This design was run with a modified .lib file in place of the original IHP SG13G2 PDK's. Gate delays, capacitances and power were changed (see the excerpt below), so these are not the results of the original IHP SG13G2. The PDK's .lef, .gds and wire RC files are unchanged.

==> config.mk <==
export PLATFORM = ihp-sg13g2
export DESIGN_NAME = serial_word_tx
export DESIGN_NICKNAME = d
export VERILOG_FILES = /design/src/rtl/serial_word_tx_pkg.sv /design/src/rtl/serial_word_tx.sv
export SDC_FILE = /design/constraint.sdc
export NUM_CORES = 1
export LEC_CHECK = 0
export ABC_CLOCK_PERIOD_IN_PS = 800
export BUFFER_PORTS_ARGS = -buffer_cell sg13g2_buf_2
export CAP_MARGIN = 20
export CORE_UTILIZATION = 45
export DETAILED_ROUTE_END_ITERATION = 6
export LIB_FILES = /design/modified/sg13g2_stdcell_typ_1p20V_25C.lib
export PLACE_DENSITY = 0.69
export SETUP_SLACK_MARGIN = 0.02
export SYNTH_ARGS = -nofsm -noshare
export SYNTH_HDL_FRONTEND = slang
export SYNTH_SLANG_ARGS = --single-unit
export TNS_END_PERCENT = 20
==> constraint.sdc <==
create_clock -name clk -period 0.8 [get_ports clk]
set_input_delay 0.08 -clock clk [delete_from_list [all_inputs] [get_ports clk]]
set_output_delay 0.08 -clock clk [all_outputs]
set_load 0.01 [all_outputs]
==> src/rtl/serial_word_tx_pkg.sv <==
// ============================================================================
// Module   : serial_word_tx_pkg
// Brief    : Shared state encodings and default sizing for the serial word link.
// Revision : 1.0 - initial release
// ============================================================================
`default_nettype none
`timescale 1ns/1ps

package serial_word_tx_pkg;

  localparam int c_def_width      = 8;
  localparam int c_def_gap_cycles = 1;

  // Encodings are shared with the matching receiver, so keep them fixed.
  typedef enum logic [1:0] {
    IDLE  = 2'd0,
    SHIFT = 2'd1,
    PAR   = 2'd2,
    GAP   = 2'd3
  } tx_state_t;

endpackage

`default_nettype wire

==> src/rtl/serial_word_tx.sv <==
// ============================================================================
// Module   : serial_word_tx
// Brief    : Parallel-in, LSB-first serial-out word transmitter with frame
//            markers. Define SERIAL_WORD_TX_PARITY_EN to append an even
//            parity bit to every frame.
// Revision : 1.0 - initial release
// ============================================================================
`default_nettype none
`timescale 1ns/1ps

module serial_word_tx
  import serial_word_tx_pkg::*;
#(
  parameter int WIDTH      = c_def_width,
  parameter int GAP_CYCLES = c_def_gap_cycles
) (
  input  logic             clk,
  input  logic             rstn,
  input  logic [WIDTH-1:0] din,
  input  logic             din_valid,
  output logic             din_ready,
  output logic             x_out,
  output logic             bit_valid,
  output logic             frame_start,
  output logic             frame_end,
  output logic             busy
);

  localparam int            c_cnt_w    = $clog2(WIDTH + 1);
  localparam logic [c_cnt_w-1:0] c_last_bit = c_cnt_w'(WIDTH - 1);
  localparam logic [c_cnt_w-1:0] c_pen_bit  = c_cnt_w'(WIDTH - 2);
  localparam logic [3:0]    c_gap_last = 4'((GAP_CYCLES > 0) ? GAP_CYCLES - 1 : 0);
  localparam bit            c_has_gap  = (GAP_CYCLES > 0);

  tx_state_t            r_state;
  logic [WIDTH-1:0]     r_shreg;
  logic [c_cnt_w-1:0]   r_bit_cnt;
  logic [3:0]           r_gap_cnt;
`ifdef SERIAL_WORD_TX_PARITY_EN
  logic                 r_parity;
`endif

  assign din_ready = (r_state == IDLE);

  always_ff @(posedge clk or negedge rstn) begin
    if (!rstn) begin
      r_state     <= IDLE;
      r_shreg     <= '0;
      r_bit_cnt   <= '0;
      r_gap_cnt   <= '0;
      x_out       <= 1'b0;
      bit_valid   <= 1'b0;
      frame_start <= 1'b0;
      frame_end   <= 1'b0;
      busy        <= 1'b0;
`ifdef SERIAL_WORD_TX_PARITY_EN
      r_parity    <= 1'b0;
`endif
    end else begin
      case (r_state)
        IDLE: begin
          if (din_valid) begin
            // Bit 0 goes straight out; the register keeps the remainder.
            r_state     <= SHIFT;
            r_shreg     <= din >> 1;
            r_bit_cnt   <= '0;
            x_out       <= din[0];
            bit_valid   <= 1'b1;
            frame_start <= 1'b1;
            frame_end   <= 1'b0;
            busy        <= 1'b1;
`ifdef SERIAL_WORD_TX_PARITY_EN
            r_parity    <= ^din;
`endif
          end
        end

        SHIFT: begin
          frame_start <= 1'b0;
          if (r_bit_cnt == c_last_bit) begin
`ifdef SERIAL_WORD_TX_PARITY_EN
            r_state   <= PAR;
            x_out     <= r_parity;
            frame_end <= 1'b1;
`else
            x_out     <= 1'b0;
            bit_valid <= 1'b0;
            frame_end <= 1'b0;
            r_gap_cnt <= '0;
            if (c_has_gap) begin
              r_state <= GAP;
            end else begin
              r_state <= IDLE;
              busy    <= 1'b0;
            end
`endif
          end else begin
            r_bit_cnt <= r_bit_cnt + c_cnt_w'(1);
            x_out     <= r_shreg[0];
            r_shreg   <= r_shreg >> 1;
`ifndef SERIAL_WORD_TX_PARITY_EN
            frame_end <= (r_bit_cnt == c_pen_bit);
`endif
          end
        end

`ifdef SERIAL_WORD_TX_PARITY_EN
        PAR: begin
          x_out     <= 1'b0;
          bit_valid <= 1'b0;
          frame_end <= 1'b0;
          r_gap_cnt <= '0;
          if (c_has_gap) begin
            r_state <= GAP;
          end else begin
            r_state <= IDLE;
            busy    <= 1'b0;
          end
        end
`endif

        GAP: begin
          if (r_gap_cnt == c_gap_last) begin
            r_state <= IDLE;
            busy    <= 1'b0;
          end else begin
            r_gap_cnt <= r_gap_cnt + 4'd1;
          end
        end

        default: begin
          r_state     <= IDLE;
          x_out       <= 1'b0;
          bit_valid   <= 1'b0;
          frame_start <= 1'b0;
          frame_end   <= 1'b0;
          busy        <= 1'b0;
        end
      endcase
    end
  end

endmodule

`default_nettype wire

==> ihp-sg13g2_excerpts/config.mk <==
# Excerpt of ihp-sg13g2/config.mk
# A value set with ?= is a default, which the design's own settings replace.
export DONT_USE_CELLS += \
sg13g2_lgcp_1 \
sg13g2_sighold \
sg13g2_slgcp_1 \
sg13g2_dfrbp_2
export IO_PLACER_V ?= Metal2
export IO_PLACER_H ?= Metal3
export CORE_MARGIN ?= 17.5
export PLACE_DENSITY ?= 0.65
export MIN_ROUTING_LAYER    ?= Metal2
export MAX_ROUTING_LAYER    ?= Metal5
==> ihp-sg13g2_excerpts/tech.lef <==
# Excerpt of ihp-sg13g2/lef/sg13g2_tech.lef
LAYER Metal2
  TYPE ROUTING ;
  DIRECTION VERTICAL ;
  PITCH 0.48 ;
  WIDTH 0.20 ;
END Metal2
LAYER Metal3
  TYPE ROUTING ;
  DIRECTION HORIZONTAL ;
  PITCH 0.42 ;
  WIDTH 0.20 ;
END Metal3
LAYER Metal4
  TYPE ROUTING ;
  DIRECTION VERTICAL ;
  PITCH 0.48 ;
  WIDTH 0.20 ;
END Metal4
LAYER Metal5
  TYPE ROUTING ;
  DIRECTION HORIZONTAL ;
  PITCH 0.42 ;
  WIDTH 0.20 ;
END Metal5
# Excerpt of ihp-sg13g2/lef/sg13g2_stdcell.lef
SITE CoreSite
  CLASS CORE ;
  SIZE 0.48 BY 3.78 ;
END CoreSite
==> ihp-sg13g2_excerpts/setRC.tcl <==
# Excerpt of ihp-sg13g2/setRC.tcl
# kohm/um and pF/um, for estimates until the routed wires are extracted.
set_layer_rc -layer Metal2 -resistance 2.53519E-03 -capacitance 1.69121E-04
set_layer_rc -layer Metal3 -resistance 1.54329E-03 -capacitance 1.82832E-04
set_layer_rc -layer Metal4 -resistance 6.31424E-04 -capacitance 1.66454E-04
set_layer_rc -layer Metal5 -resistance 6.84051E-04 -capacitance 8.57431E-05
set_wire_rc -signal -resistance 2.07259E-03 -capacitance 1.73072E-04
set_wire_rc -clock -resistance 2.48603E-03 -capacitance 1.44812E-04
==> ihp-sg13g2_excerpts/modified/cells.lib <==
/* Modified .lib (not the original IHP SG13G2 values) */
/* An excerpt, not the whole library; the values are the modified ones that the flow read. It holds,
   for a selection of cell families, the type with the most total area after synthesis (run 1). Some
   cells of the worst setup path after synthesis (run 1) are included. Delay tables are given for
   some arcs of that path, cut to the rows and columns near its slews and loads. Where several
   tables fit an arc's edges, the slowest sets its delay; tables that set no delay on this path are
   left out. The other tables are samples, cut to their first index points. Everything else is left
   out. */
/* /design/modified/sg13g2_stdcell_typ_1p20V_25C.lib (modified) */
library (sg13g2_stdcell_typ_1p20V_25C) {
  delay_model : table_lookup;
  capacitive_load_unit (1,pf);
  leakage_power_unit : "1pW";
  time_unit : "1ns";
  voltage_unit : "1V";
  input_threshold_pct_fall : 50;
  input_threshold_pct_rise : 50;
  nom_voltage : 1.2;
  output_threshold_pct_fall : 50;
  output_threshold_pct_rise : 50;
  slew_lower_threshold_pct_fall : 20;
  slew_lower_threshold_pct_rise : 20;
  slew_upper_threshold_pct_fall : 80;
  slew_upper_threshold_pct_rise : 80;
  power_lut_template (POWER_7x7ds1) {
    variable_1 : input_transition_time;
    variable_2 : total_output_net_capacitance;
  }
  lu_table_template (TIMING_DELAY_7x7ds1) {
    variable_1 : input_net_transition;
    variable_2 : total_output_net_capacitance;
  }
  power_lut_template (passive_POWER_7x1ds1) {
    variable_1 : input_transition_time;
  }
  cell (sg13g2_a21o_2) {
    area : 14.5152;
    pin (X) {
      direction : "output";
      function : "((A1*A2)+B1)";
      timing () {
        related_pin : "B1";
        timing_sense : positive_unate;
        timing_type : combinational;
        when : "(A1 * !A2)";
        cell_fall (TIMING_DELAY_7x7ds1) {
          index_1 ("0.0186, 0.0966");
          index_2 ("0.001, 0.0468, 0.078");
          values ( \
            "0.0983807, 0.164038, 0.195934", \
            "0.12745, 0.193389, 0.225483" \
          );
        }
      }
    }
    pin (A1) {
      direction : "input";
      capacitance : 0.00315962;
    }
    pin (A2) {
      direction : "input";
      capacitance : 0.00315269;
    }
    pin (B1) {
      direction : "input";
      capacitance : 0.0029959;
    }
  }
  cell (sg13g2_a21oi_1) {
    area : 9.072;
    cell_leakage_power : 279.324;
    pin (Y) {
      direction : "output";
      function : "!((A1*A2)+B1)";
    }
    pin (A1) {
      direction : "input";
      capacitance : 0.00328517;
    }
    pin (A2) {
      direction : "input";
      capacitance : 0.00332394;
    }
    pin (B1) {
      direction : "input";
      capacitance : 0.00313734;
    }
  }
  cell (sg13g2_and4_1) {
    area : 14.5152;
    cell_leakage_power : 326.604;
    pin (X) {
      direction : "output";
      function : "(A*B*C*D)";
      timing () {
        related_pin : "A";
        timing_sense : positive_unate;
        timing_type : combinational;
        cell_rise (TIMING_DELAY_7x7ds1) {
          index_1 ("0.0186, 0.0966, 0.174");
          index_2 ("0.001, 0.0234, 0.039");
          values ( \
            "0.0853373, 0.147487, 0.181663", \
            "0.107895, 0.17056, 0.204675", \
            "0.126319, 0.189671, 0.224014" \
          );
        }
      }
    }
    pin (A) {
      direction : "input";
      capacitance : 0.00248826;
    }
    pin (B) {
      direction : "input";
      capacitance : 0.00262058;
    }
    pin (C) {
      direction : "input";
      capacitance : 0.00261575;
    }
    pin (D) {
      direction : "input";
      capacitance : 0.00262411;
    }
  }
  cell (sg13g2_buf_8) {
    area : 23.5872;
    cell_leakage_power : 1482.36;
    pin (X) {
      direction : "output";
      function : "A";
      timing () {
        related_pin : "A";
        timing_sense : positive_unate;
        timing_type : combinational;
        cell_fall (TIMING_DELAY_7x7ds1) {
          index_1 ("0.0186, 0.0966, 0.174");
          index_2 ("0.001, 0.1872");
          values ( \
            "0.0416069, 0.0848654", \
            "0.0661307, 0.110188", \
            "0.0824584, 0.127944" \
          );
        }
      }
    }
    pin (A) {
      direction : "input";
      capacitance : 0.0060817;
    }
  }
  cell (sg13g2_dfrbpq_1) {
    area : 48.9888;
    cell_leakage_power : 1332.45;
    pin (Q) {
      direction : "output";
      function : "IQ";
      timing () {
        related_pin : "CLK";
        timing_sense : non_unate;
        timing_type : rising_edge;
        cell_fall (TIMING_DELAY_7x7ds1) {
          index_1 ("0.0186, 0.0966");
          index_2 ("0.001, 0.0234");
          values ( \
            "0.0848568, 0.115015", \
            "0.105542, 0.135769" \
          );
        }
      }
    }
    pin (CLK) {
      direction : "input";
      capacitance : 0.00279738;
      internal_power () {
        rise_power (passive_POWER_7x1ds1) {
          index_1 ("0.0186, 0.0966");
          values ( \
            "0.00927931, 0.00895482" \
          );
        }
      }
    }
    pin (D) {
      direction : "input";
      capacitance : 0.00143382;
    }
    pin (RESET_B) {
      direction : "input";
      capacitance : 0.00513753;
    }
    ff (IQ,IQN) {
      clear : "RESET_B'";
      clocked_on : "CLK";
      next_state : "D";
    }
  }
  cell (sg13g2_inv_1) {
    area : 5.4432;
    cell_leakage_power : 110.256;
    pin (Y) {
      direction : "output";
      function : "!(A)";
      timing () {
        related_pin : "A";
        timing_sense : negative_unate;
        timing_type : combinational;
        cell_rise (TIMING_DELAY_7x7ds1) {
          index_1 ("0.0186, 0.0966");
          index_2 ("0.001, 0.0234, 0.039");
          values ( \
            "0.0150122, 0.0619747, 0.09354", \
            "0.0290784, 0.0929867, 0.12581" \
          );
        }
      }
    }
    pin (A) {
      direction : "input";
      capacitance : 0.00212191;
    }
  }
  cell (sg13g2_mux2_1) {
    area : 18.144;
    pin (X) {
      direction : "output";
      function : "(!S*A0)+(S*A1)";
      timing () {
        related_pin : "S";
        timing_sense : negative_unate;
        timing_type : combinational;
        when : "(A0 * !A1)";
        cell_fall (TIMING_DELAY_7x7ds1) {
          index_1 ("0.0186, 0.0966");
          index_2 ("0.001, 0.0234");
          values ( \
            "0.112272, 0.165794", \
            "0.139314, 0.192778" \
          );
        }
      }
    }
    pin (A0) {
      direction : "input";
      capacitance : 0.00233566;
    }
    pin (A1) {
      direction : "input";
      capacitance : 0.00242307;
    }
    pin (S) {
      direction : "input";
      capacitance : 0.00424226;
    }
  }
  cell (sg13g2_mux2_2) {
    area : 19.9584;
    cell_leakage_power : 392.801;
    pin (X) {
      direction : "output";
      function : "(!S*A0)+(S*A1)";
      internal_power () {
        related_pin : "S";
        rise_power (POWER_7x7ds1) {
          index_1 ("0.0186, 0.0966");
          index_2 ("0.001, 0.0468");
          values ( \
            "0.0143723, 0.0152357", \
            "0.0143358, 0.0151381" \
          );
        }
      }
    }
    pin (A0) {
      direction : "input";
      capacitance : 0.00232855;
    }
    pin (A1) {
      direction : "input";
      capacitance : 0.00241523;
    }
    pin (S) {
      direction : "input";
      capacitance : 0.00423543;
    }
  }
  cell (sg13g2_nand2b_2) {
    area : 14.5152;
    pin (Y) {
      direction : "output";
      function : "!(!A_N*B)";
      timing () {
        related_pin : "A_N";
        timing_sense : positive_unate;
        timing_type : combinational;
        cell_fall (TIMING_DELAY_7x7ds1) {
          index_1 ("0.0186, 0.0966");
          index_2 ("0.001, 0.0468");
          values ( \
            "0.068213, 0.152469", \
            "0.0991335, 0.183571" \
          );
        }
      }
    }
    pin (A_N) {
      direction : "input";
      capacitance : 0.00228767;
    }
    pin (B) {
      direction : "input";
      capacitance : 0.00584029;
    }
  }
  cell (sg13g2_nand3_1) {
    area : 9.072;
    cell_leakage_power : 110.725;
    pin (Y) {
      direction : "output";
      function : "!(A*B*C)";
    }
    pin (A) {
      direction : "input";
      capacitance : 0.00299496;
    }
    pin (B) {
      direction : "input";
      capacitance : 0.00312987;
    }
    pin (C) {
      direction : "input";
      capacitance : 0.00309834;
    }
  }
  cell (sg13g2_nor4_2) {
    area : 21.7728;
    cell_leakage_power : 243.433;
    pin (Y) {
      direction : "output";
      function : "!(A+B+C+D)";
      timing () {
        related_pin : "A";
        timing_sense : negative_unate;
        timing_type : combinational;
        cell_rise (TIMING_DELAY_7x7ds1) {
          index_1 ("0.0186, 0.0966, 0.174");
          index_2 ("0.001, 0.0468, 0.078");
          values ( \
            "0.0856271, 0.297308, 0.43928", \
            "0.105228, 0.317332, 0.459815", \
            "0.118052, 0.332374, 0.475018" \
          );
        }
      }
    }
    pin (A) {
      direction : "input";
      capacitance : 0.00495264;
    }
    pin (B) {
      direction : "input";
      capacitance : 0.00491676;
    }
    pin (C) {
      direction : "input";
      capacitance : 0.00487797;
    }
    pin (D) {
      direction : "input";
      capacitance : 0.00475921;
    }
  }
  cell (sg13g2_o21ai_1) {
    area : 9.072;
    cell_leakage_power : 210.222;
    pin (Y) {
      direction : "output";
      function : "!((A1+A2)*B1)";
      timing () {
        related_pin : "A1";
        timing_sense : negative_unate;
        timing_type : combinational;
        cell_rise (TIMING_DELAY_7x7ds1) {
          index_1 ("0.0186, 0.0966");
          index_2 ("0.001, 0.0234, 0.039");
          values ( \
            "0.0521364, 0.174429, 0.258168", \
            "0.0743717, 0.199705, 0.283664" \
          );
        }
      }
      internal_power () {
        related_pin : "B1";
        rise_power (POWER_7x7ds1) {
          index_1 ("0.0186, 0.0966, 0.174");
          index_2 ("0.001, 0.0234, 0.039");
          values ( \
            "0.00181245, 0.00236207, 0.00235391", \
            "0.00164831, 0.00210947, 0.00215118", \
            "0.001807, 0.00195466, 0.00210059" \
          );
        }
      }
    }
    pin (A1) {
      direction : "input";
      capacitance : 0.0032704;
    }
    pin (A2) {
      direction : "input";
      capacitance : 0.00324038;
    }
    pin (B1) {
      direction : "input";
      capacitance : 0.00311334;
    }
  }
  cell (sg13g2_or3_1) {
    area : 12.7008;
    cell_leakage_power : 229.215;
    pin (X) {
      direction : "output";
      function : "(A+B+C)";
      timing () {
        related_pin : "A";
        timing_sense : positive_unate;
        timing_type : combinational;
        cell_rise (TIMING_DELAY_7x7ds1) {
          index_1 ("0.0186, 0.0966");
          index_2 ("0.001, 0.0234, 0.039");
          values ( \
            "0.0426072, 0.08725, 0.116099", \
            "0.0695917, 0.114495, 0.143317" \
          );
        }
      }
    }
    pin (A) {
      direction : "input";
      capacitance : 0.00194567;
    }
    pin (B) {
      direction : "input";
      capacitance : 0.00189572;
    }
    pin (C) {
      direction : "input";
      capacitance : 0.00180231;
    }
  }
  cell (sg13g2_xnor2_1) {
    area : 14.5152;
    cell_leakage_power : 268.778;
    pin (Y) {
      direction : "output";
      function : "!(A^B)";
      timing () {
        related_pin : "A";
        timing_sense : non_unate;
        timing_type : combinational;
        cell_rise (TIMING_DELAY_7x7ds1) {
          index_1 ("0.0186, 0.0966");
          index_2 ("0.001, 0.0234, 0.039");
          values ( \
            "0.056028, 0.192007, 0.284637", \
            "0.0843959, 0.22514, 0.318145" \
          );
        }
      }
    }
    pin (A) {
      direction : "input";
      capacitance : 0.00528448;
    }
    pin (B) {
      direction : "input";
      capacitance : 0.00478301;
    }
  }
}
The following results are with the modified .lib, not the original.
-- After elaboration in Yosys (flattened, before gate mapping)
Index checks and enable logic that the tools add are counted.
- register bits after elaboration: 23
- output and inout port bits: 6
- bits of input ports: 11
- mux-type cells: 25
- bitwise operators: 2
- reduce and logical (&&, ||, !) cells: 10
- $add $sub $neg: 2
- eq/ne operators: 9
- operator list (cell ; number):
    $mux 4 ; 4
    $mux 8 ; 2
    $pmux 4 s2 ; 2
    $pmux 8 s2 ; 1
    $reduce_and 3->1 ; 5
    $pmux 1 s3 ; 4
    $ne 2x2->1 const B ; 5
    $add 4x1->4 const B ; 2
    $eq 4x3->1 const B ; 2
    $mux 1 ; 7
    $mux 2 ; 3
    $pmux 2 s3 ; 1
    $logic_not 4->1 ; 1
    $reduce_bool 2->1 ; 2
    $eq 2x1->1 const B ; 1
    $eq 2x2->1 const B ; 1
    $logic_not 2->1 ; 1
    $not 1->1 ; 2
    $pmux 1 s2 ; 1
    $reduce_and 2->1 ; 1

-- Logic depth before layout (Yosys ltp)
Gate-level depths: netlist (run 1).
- depth after elaboration: 3
- depth in mapped cells: 6
- gate-level depth less buffers: 4

-- Least setup slack after synthesis (run 1)
Ideal clock, no wire load.
- path kind: reg2reg
- start point: reg r_state[1]
- end point: reg r_shreg[0]
- required time: 0.734 ns
- data arrival time: 0.521 ns
- path slack: 0.213 ns
- buffers on the path: 1
- period minus slack after synthesis: 0.587 ns
- stages on the path, launching flop included: 6
- setup time: 0.066 ns
- cells stage by stage: dfrbpq_1 buf_8 nand2b_2 a21o_2 nand2_2 mux2_1
- longest elaborated chain between the ends: 3
- elaborated cells on any way between the ends: 7
- ends and longest elaborated chain (what ; RTL line ; source):
    start: declaration ; serial_word_tx.sv:35 ; tx_state_t r_state;
    start signal: assignment ; serial_word_tx.sv:47 ; r_state <= IDLE;
    start signal: assignment ; serial_word_tx.sv:64 ; r_state <= SHIFT;
    start signal: assignment ; serial_word_tx.sv:91 ; r_state <= GAP;
    $eq 2x1->1 / $logic_not 2->1 (equally long branches) ; serial_word_tx.sv:60 ; case (r_state)
    $ne 2x2->1 (no source line) / $reduce_bool 2->1 (equally long branches) ; n/a ;
    $reduce_and 3->1 (no source line) ; n/a ;
    end signal: assignment ; serial_word_tx.sv:65 ; r_shreg <= din >> 1;
    end signal: assignment ; serial_word_tx.sv:100 ; r_shreg <= r_shreg >> 1;
    end: declaration ; serial_word_tx.sv:36 ; logic [WIDTH-1:0] r_shreg;
Several ways; a longest one is shown, not always the timed one.
A chain may end at the register's enable or synchronous reset.

-- Final worst setup path (run 1)
- start point: reg r_state[0]
- end point: reg r_shreg[2]
The elaborated chain is that of the path after synthesis.

-- Cells and area after synthesis (run 1), for the excerpt's cell types
- instances and area (library cell ; number ; area of all instances (um2)):
    dfrbpq_1 ; 22 ; 1077.8
    mux2_2 ; 6 ; 119.8
    mux2_1 ; 6 ; 108.9
    o21ai_1 ; 12 ; 108.9
    nand3_1 ; 10 ; 90.7
    buf_8 ; 3 ; 70.8
    a21oi_1 ; 7 ; 63.5
    inv_1 ; 5 ; 27.2
    nor4_2 ; 1 ; 21.8
    a21o_2 ; 1 ; 14.5
    and4_1 ; 1 ; 14.5
    nand2b_2 ; 1 ; 14.5
    xnor2_1 ; 1 ; 14.5
    or3_1 ; 1 ; 12.7
    types not in the excerpt (15) ; 25 ; 235.9
    all cells ; 102 ; 1995.8

-- Worst setup path after synthesis (run 1), arc by arc
Ideal clock, no wire load.
- path kind: reg2reg
- launch clock arrival: 0.0000 ns
- arc by arc (library cell ; timing arc ; transitions ; input transition (ns) ; load capacitance (pF) ; cell delay (ns) ; arrival at the output (ns)):
    dfrbpq_1 ; CLK -> Q ; rise -> fall ; 0.0000 ; 0.0060 ; 0.0866 ; 0.0866
    buf_8 ; A -> X ; fall -> fall ; 0.0158 ; 0.0311 ; 0.0477 ; 0.1344
    nand2b_2 ; A_N -> Y ; fall -> fall ; 0.0179 ; 0.0089 ; 0.0825 ; 0.2169
    a21o_2 ; B1 -> X ; fall -> fall ; 0.0344 ; 0.0118 ; 0.1197 ; 0.3366
    nand2_2 ; A -> Y ; fall -> rise ; 0.0372 ; 0.0289 ; 0.0557 ; 0.3923
    mux2_1 ; S -> X ; rise -> fall ; 0.0637 ; 0.0014 ; 0.1290 ; 0.5212
- data arrival time: 0.5212 ns
- required time: 0.7342 ns
- path slack: 0.2130 ns

The following results are with the modified .lib, not the original.
==> summary.md, run 1 <==
| Metric | Value |
|---|---|
| Critical Path Sink | r_shreg[2] |
| Hold Fails Final Rpt | 0 |
| IO buf count | 16 |
| Syn_nets | 113 |
| Tmin final | 0.646 ns |
| Post-cts repair resize count | 0 |
| Final setup margin | 0.154 ns |
| Outcome | complete, no violations |
| Std cell rows | 17 |
| Die Width | 102 microns |
| Mapped Cells | 102 |
| WP data arrival | 0.70 ns |
| Routed wl Metal4 | 48 microns |
| Hold WC Path Type | in2reg |
| Reg clk slew, reported paths | 0.05 ns |
| Pre-CTS WS | 0.168 ns |
| Largest net degree at the start of global routing | 9 |
| Most area-hungry cell type in the Yosys netlist | dfrbpq_1 |
| Sequential area share after synthesis | 54.0% |
| RD Place Congestion | 0.466 |
| Register-to-Register Path Depth | 4 |
| Final Core Density | 51.4% |
| Final setup vio count | 0 |
| Clock tree buffer depth | 2 |
| Final nets | 139 |
| Syn_area_per_cell | 19.6 sq um |
| Post-synthesis compound-gate area fraction | 10.7% |
| Post-CTS Setup Inserts | 0 |
| Ranking of synthesized cells by area | dfrbpq_1 54%, mux2_2 6.0%, mux2_1 5.5%, o21ai_1 5.5%, nand3_1 4.5% |
| Post-route DRC | 0 |
| Wire length per cell | 24.0 microns |
| Commonest non-fill, non-tap cell in the layout | dfrbpq_1 |
| DP HPWL | 2.38 mm |
| Antenna Violating Nets Remaining | 0 |
| Root buffer cell | buf_2 |
| Startpoint types | flip-flop |
| Worst-Skew Late Latency | 0.12 ns |
| Setup slack, reg-to-reg | 0.15 ns |
| Share of cells above drive strength 1 | 28.9% |
| Initial antenna violation count | 0 |
| Post-synthesis mux area share | 11.5% |
| Max transition margin | 92.3% |
| TNS Setup | 0 ns |
| Die H | 102 microns |
| Drt initial violations | 32 |
| F_max | 1550 MHz |
| Synth Register Bits | 22 |
| Via-to-Cell Ratio | 6.15 |
| Metal3 WL | 1.40 mm |
| Die ar. | 0.0103 sq mm |
| DRT Pass-1 Iters | 4 |
| Hold_ws | 0.0690 ns |
| Unrepaired setup endpoints after global routing | no |
| Worst Path Buf+Inv | 0 |
| Final Max Slew Viols | 0 |
| Setup crit end kind | flip-flop |
| Largest family of logic cells by synthesized area | simple AND/OR/NAND/NOR gates |
| Reg2Reg Launch Point | r_state[0] |
| Clock skew | 0.00540 ns |
| Crit-path max FO | 7 |
| Post-synthesis instance area | 0.00200 sq mm |
| Worst path cell trace | nand2b_2 > a21o_2 > nand2_2 > mux2_1 |
| # fillers | 254 |
| Hold-fix buffers, CTS | 0 |
| Layout area overhead | 9.64% |
| Slowest-stage cell, CP | dfrbpq_1 |
| First-pass GRT wire length | 5.09 mm |
| Yosys warning count | 1 |
| Total grt overflow | 0 |
| Actual slew at the worst max-slew pin | 0.194 ns |
| GRT Total Usage | 4.50% |
| Pwr Density | 1740 mW/mm^2 |
| Worst path required time | 0.85 ns |
| Yosys top cell area share | 54.0% |
| Period utilization | 80.7% |
| Synth cell types | 29 |
| CTS tree | built |
| Vias in the first global route | 863 |
| Max-cap violations | 0 |
| N_diodes | 0 |
| Clk sinks | 22 |
| Num CTS Buffers | 5 |
| Starting Density | 46.9% |
| Crit path from | r_state[0] |
| Wl on Metal2 | 1.62 mm |
| Core area | 0.00426 sq mm |
| Setup CP Type | reg2reg |
| Leakage | 199 nW |
| Vias | 787 |
| Top Family by Delay on Critical Path | simple AND/OR/NAND/NOR gates |
| Worst r2r dst | r_shreg[2] |
| CP max stage delay | 0.14 ns |
| Levels on crit path | 4 |
| Max-fanout violation count | 0 |
| Routed wire length | 3.07 mm |
| IO Count | 17 |
| Simple-gate share of the synthesized area | 17.1% |
| # H-tree levels | 2 |
| Xor and xnor area share after synthesis | 1.45% |
| Maximum VDD drop | 12.1 mV |
| Commonest non-fill, non-tap cells in the layout | 22 x dfrbpq_1, 21 x buf_2, 12 x o21ai_1 |
| N_taps | 0 |
-- how the worst min path moves through the flow --
stage	from	depth (start not counted)	slack, ns	endpoint
final	din[7]	3	0.07	r_shreg[6]
after global routing	din[7]	3	0.06	r_shreg[6]
after CTS	din[7]	3	0.07	r_shreg[6]
after detailed placement	frame_end	2	0.17	frame_end
after global placement	x_out	2	0.16	x_out
after floorplan	rstn	0	0.13	bit_valid
-- flip-flops by register name, summed over array words and instances, names as in the netlist, 2 cells and up --
| register | flops |
|---|---|
| r_shreg | 7 |
| r_bit_cnt | 4 |
| r_state | 2 |
| r_gap_cnt | 4 |
-- area by class of cell --
cell class	count	area (sq um)	area share (%)
clock buffer	7	74.4	3.40
inverter	5	27.2	1.24
multi-input combinational	71	813	37.1
sequential	22	1080	49.3
timing repair buffer	23	196	8.96
-- layer usage --
layer	global-route usage [%]	vias to the layer above	part of all wire, %
Metal2	11.3	349	53
Metal4	0	0	1.6
Metal5	0	-	0
Metal1	-	424	-
Metal3	7.23	14	46
-- power breakdown --
group / internal (mW) / switching, mW
Combinational: 0.794 / 0.627
Clock: 0.287 / 0.236
Sequential: 1.71 / 0.151
-- worst reg2reg max path, stage by stage (launching register included) --
cell      delay (ns)
dfrbpq_1        0.14
nand2b_2        0.09
a21o_2          0.14
nand2_2         0.07
mux2_1          0.14
-- stage by stage --
step | instances | cell area [sq um] | power [mW]
after floorplan | 102 | 2000 | 3.10
after global placement | 121 | 2110 | 3.26
after detailed placement | 121 | 2110 | 3.30
after CTS | 128 | 2190 | 3.83
after global routing | 128 | 2190 | 4.04
final | 128 | 2190 | 3.81
-- kinds of logic (layout without fill, tap and decap cells) --
| kind of cell | count (synthesis) | after routing |
|---|---|---|
| buffers and inverters | 9 | 35 |
| xor gates and xnor gates | 2 | 2 |
| muxes | 12 | 12 |
| DFF | 22 | 22 |
| AOI/OAI and AO/OA | 22 | 22 |
| and+or+nand+nor | 35 | 35 |
-- synth_stat cells (all sizes together) --
| cell type | n |
|---|---|
| and2 | 2 |
| nand3b | 1 |
| nor2 | 2 |
| a21oi | 7 |
| xnor2 | 1 |
| and4 | 1 |
| a221oi | 1 |
| nor4 | 1 |
| inv | 5 |
| a21o | 2 |
| nand2 | 11 |
| o21ai | 12 |
| nor2b | 3 |
| dfrbpq | 22 |
| nand3 | 10 |
| nand2b | 2 |
| buf | 4 |
| mux2 | 12 |
| xor2 | 1 |
| or3 | 1 |
| or2 | 1 |
(Power assumes the default switching activity.)
==> run 2, diff against run 1 <==
Settings changed: PLACE_DENSITY 0.69 to 0.67.
The following results are with the modified .lib, not the original.
==> run 2 against run 1 <==
Core utilization shrank 0.17 points. Via count shrank 1.4%. Sequential share of layout area grew 0.16 points. Worst hold slack lost 0.00069 ns. Sequential cell count is the same. Cell count shrank 0.78%. Combinational power is essentially flat. Total power is essentially flat. Clock skew shrank 0.0016 ns. Routed wire length shrank 1.4%. Fmax shrank 5.3%.
==> summary.md, run 2 (synthesis results as in run 1) <==
| Metric | Value |
|---|---|
| DRT Pass-1 Iters | 4 (unchanged) |
| Post-CTS Setup Inserts | 0 (unchanged) |
| # H-tree levels | 2 (unchanged) |
| Hold-fix buffers, CTS | 0 (unchanged) |
| Largest net degree at the start of global routing | 9 (unchanged) |
| Final Max Slew Viols | 0 (unchanged) |
| Biggest register | r_shreg |
| Wire length per cell | 23.8 microns (-0.66%) |
| Commonest non-fill, non-tap cell in the layout | dfrbpq_1 |
| Worst path cell trace | nand2b_2 > buf_1 > a21oi_1 > a221oi_1 > a21oi_1 |
| Setup crit end kind | flip-flop |
| Share of cells above drive strength 1 | 29.1% (+0.23 points) |
| CTS tree | built |
| Tmin final | 0.682 ns (+0.0361 ns) |
| First-pass GRT wire length | 5.10 mm (+0.28%) |
| Reg clk slew, reported paths | 0.05 ns (about the same) |
| Max-fanout violation count | 0 (unchanged) |
| Worst path required time | 0.85 ns (about the same) |
| Die H | 102 microns (unchanged) |
| Routed wire length | 3.02 mm (-1.4%) |
| F_max | 1470 MHz (-5.3%) |
| Crit-path most repeated cell | a21oi_1 |
| Max-cap violations | 0 (unchanged) |
| Std cell rows | 17 (unchanged) |
| Crit-path max FO | 6 (-1) |
| Pwr Density | 1740 mW/mm^2 (+0.31%) |
| Max transition margin | 92.0% (-0.29 points) |
| Num CTS Buffers | 5 (unchanged) |
| Clock skew | 0.00381 ns (-0.00159 ns) |
| Layout area overhead | 9.27% |
| Unrepaired setup endpoints after global routing | no |
| Regs by FF count | r_shreg (7), r_bit_cnt (4), r_gap_cnt (4) |
| Commonest non-fill, non-tap cells in the layout | 22 x dfrbpq_1, 21 x buf_2, 12 x o21ai_1 |
| Leakage | 203 nW (+1.9%) |
| Final nets | 138 (-0.72%) |
| CP max stage delay | 0.13 ns (about the same) |
| Hold Fails Final Rpt | 0 (unchanged) |
| Maximum VDD drop | 9.24 mV (-23%) |
| Hold WC Path Type | in2reg |
| Final setup vio count | 0 (unchanged) |
| RD Place Congestion | 0.468 (+0.34%) |
| Via-to-Cell Ratio | 6.11 (-0.62%) |
| Antenna Violating Nets Remaining | 0 (unchanged) |
| Starting Density | 46.9% (unchanged) |
| IO buf count | 16 (unchanged) |
| N_diodes | 0 (unchanged) |
| Setup CP Type | reg2reg |
| Drt initial violations | 67 (+110%) |
| Initial antenna violation count | 0 (unchanged) |
| Actual slew at the worst max-slew pin | 0.201 ns (+0.00724 ns) |
| Vias | 776 (-1.4%) |
| Clk sinks | 22 (unchanged) |
| N_taps | 0 (unchanged) |
| Post-layout power | 3.80 mW (about the same) |
| Startpoint types | flip-flop |
| WP data arrival | 0.73 ns (+0.03 ns) |
| Post-cts repair resize count | 0 (unchanged) |
| DP HPWL | 2.28 mm (-3.9%) |
| Vias in the first global route | 856 (-0.81%) |
| Largest register FFs | 7 (unchanged) |
| Die ar. | 0.0103 sq mm (unchanged) |
| Clock tree buffer depth | 2 (unchanged) |
| Post-route DRC | 0 (unchanged) |
| TNS Setup | 0 ns (unchanged) |
| Slowest-stage cell, CP | a21oi_1 |
| Total grt overflow | 0 (unchanged) |
| GRT Total Usage | 4.64% (+0.14 points) |
| Die Width | 102 microns (unchanged) |
| Worst-Skew Late Latency | 0.12 ns (about the same) |
| Root buffer cell | buf_2 |
| IO Count | 17 (unchanged) |
| Core area | 0.00426 sq mm (unchanged) |
| Period utilization | 85.2% (+4.5 points) |
| Outcome | complete, no violations |
## run 2: final timing paths
kind	from	slack (ns)	to	cells after the start
worst min-delay path	din[7]	0.07	r_shreg[6]	3
max in group asynchronous	rstn	0.54	bit_valid	2
worst max register to register	r_state[1]	0.12	x_out	5
min in group asynchronous	rstn	0.09	r_shreg[5]	1
worst max-delay path	r_state[1]	0.12	x_out	5
worst min register to register	r_shreg[6]	0.17	r_shreg[6]	2
## run 2: critical path: cells and delay by family (launching register included)
family          cells  cell delay (ns)
simple gates        1             0.12
flops               1             0.11
buf+inv             1             0.10
compound gates      3             0.28
## run 2: per-layer routing
| metal | vias to the layer above | track usage (%) | wire length [microns] |
|---|---|---|---|
| Metal3 | 11 | 7.26 | 1400 |
| Metal2 | 344 | 11.9 | 1580 |
| Metal5 | - | 0 | 0 |
| Metal4 | 0 | 0 | 39 |
| Metal1 | 421 | - | - |
## run 2: final cells by class
cell class	instances	area, sq um
Fill cell	241	2080
Multi-Input combinational cell	71	813
Timing Repair Buffer	22	189
Sequential cell	22	1080
Clock buffer	7	74.4
Inverter	5	27.2
## run 2: power breakdown
group          internal [mW]  switching (mW)
logic                  0.789           0.634
registers               1.71           0.146
clock network          0.287           0.238
total                   2.79            1.02
## run 2: per-stage QoR
stage / hold WS, ns / cells / instance area, sq um / util, % / worst slack [ns]
global placement: 0.163 / 120 / 2110 / 49.5 / 0.126
CTS: 0.0636 / 127 / 2180 / 51.2 / 0.116
floorplan: 0.133 / 102 / 2000 / - / 0.213
global route: 0.0607 / 127 / 2180 / 51.2 / 0.0242
finish: 0.0683 / 127 / 2180 / 51.2 / 0.118
detailed placement: 0.165 / 120 / 2110 / 49.5 / 0.130
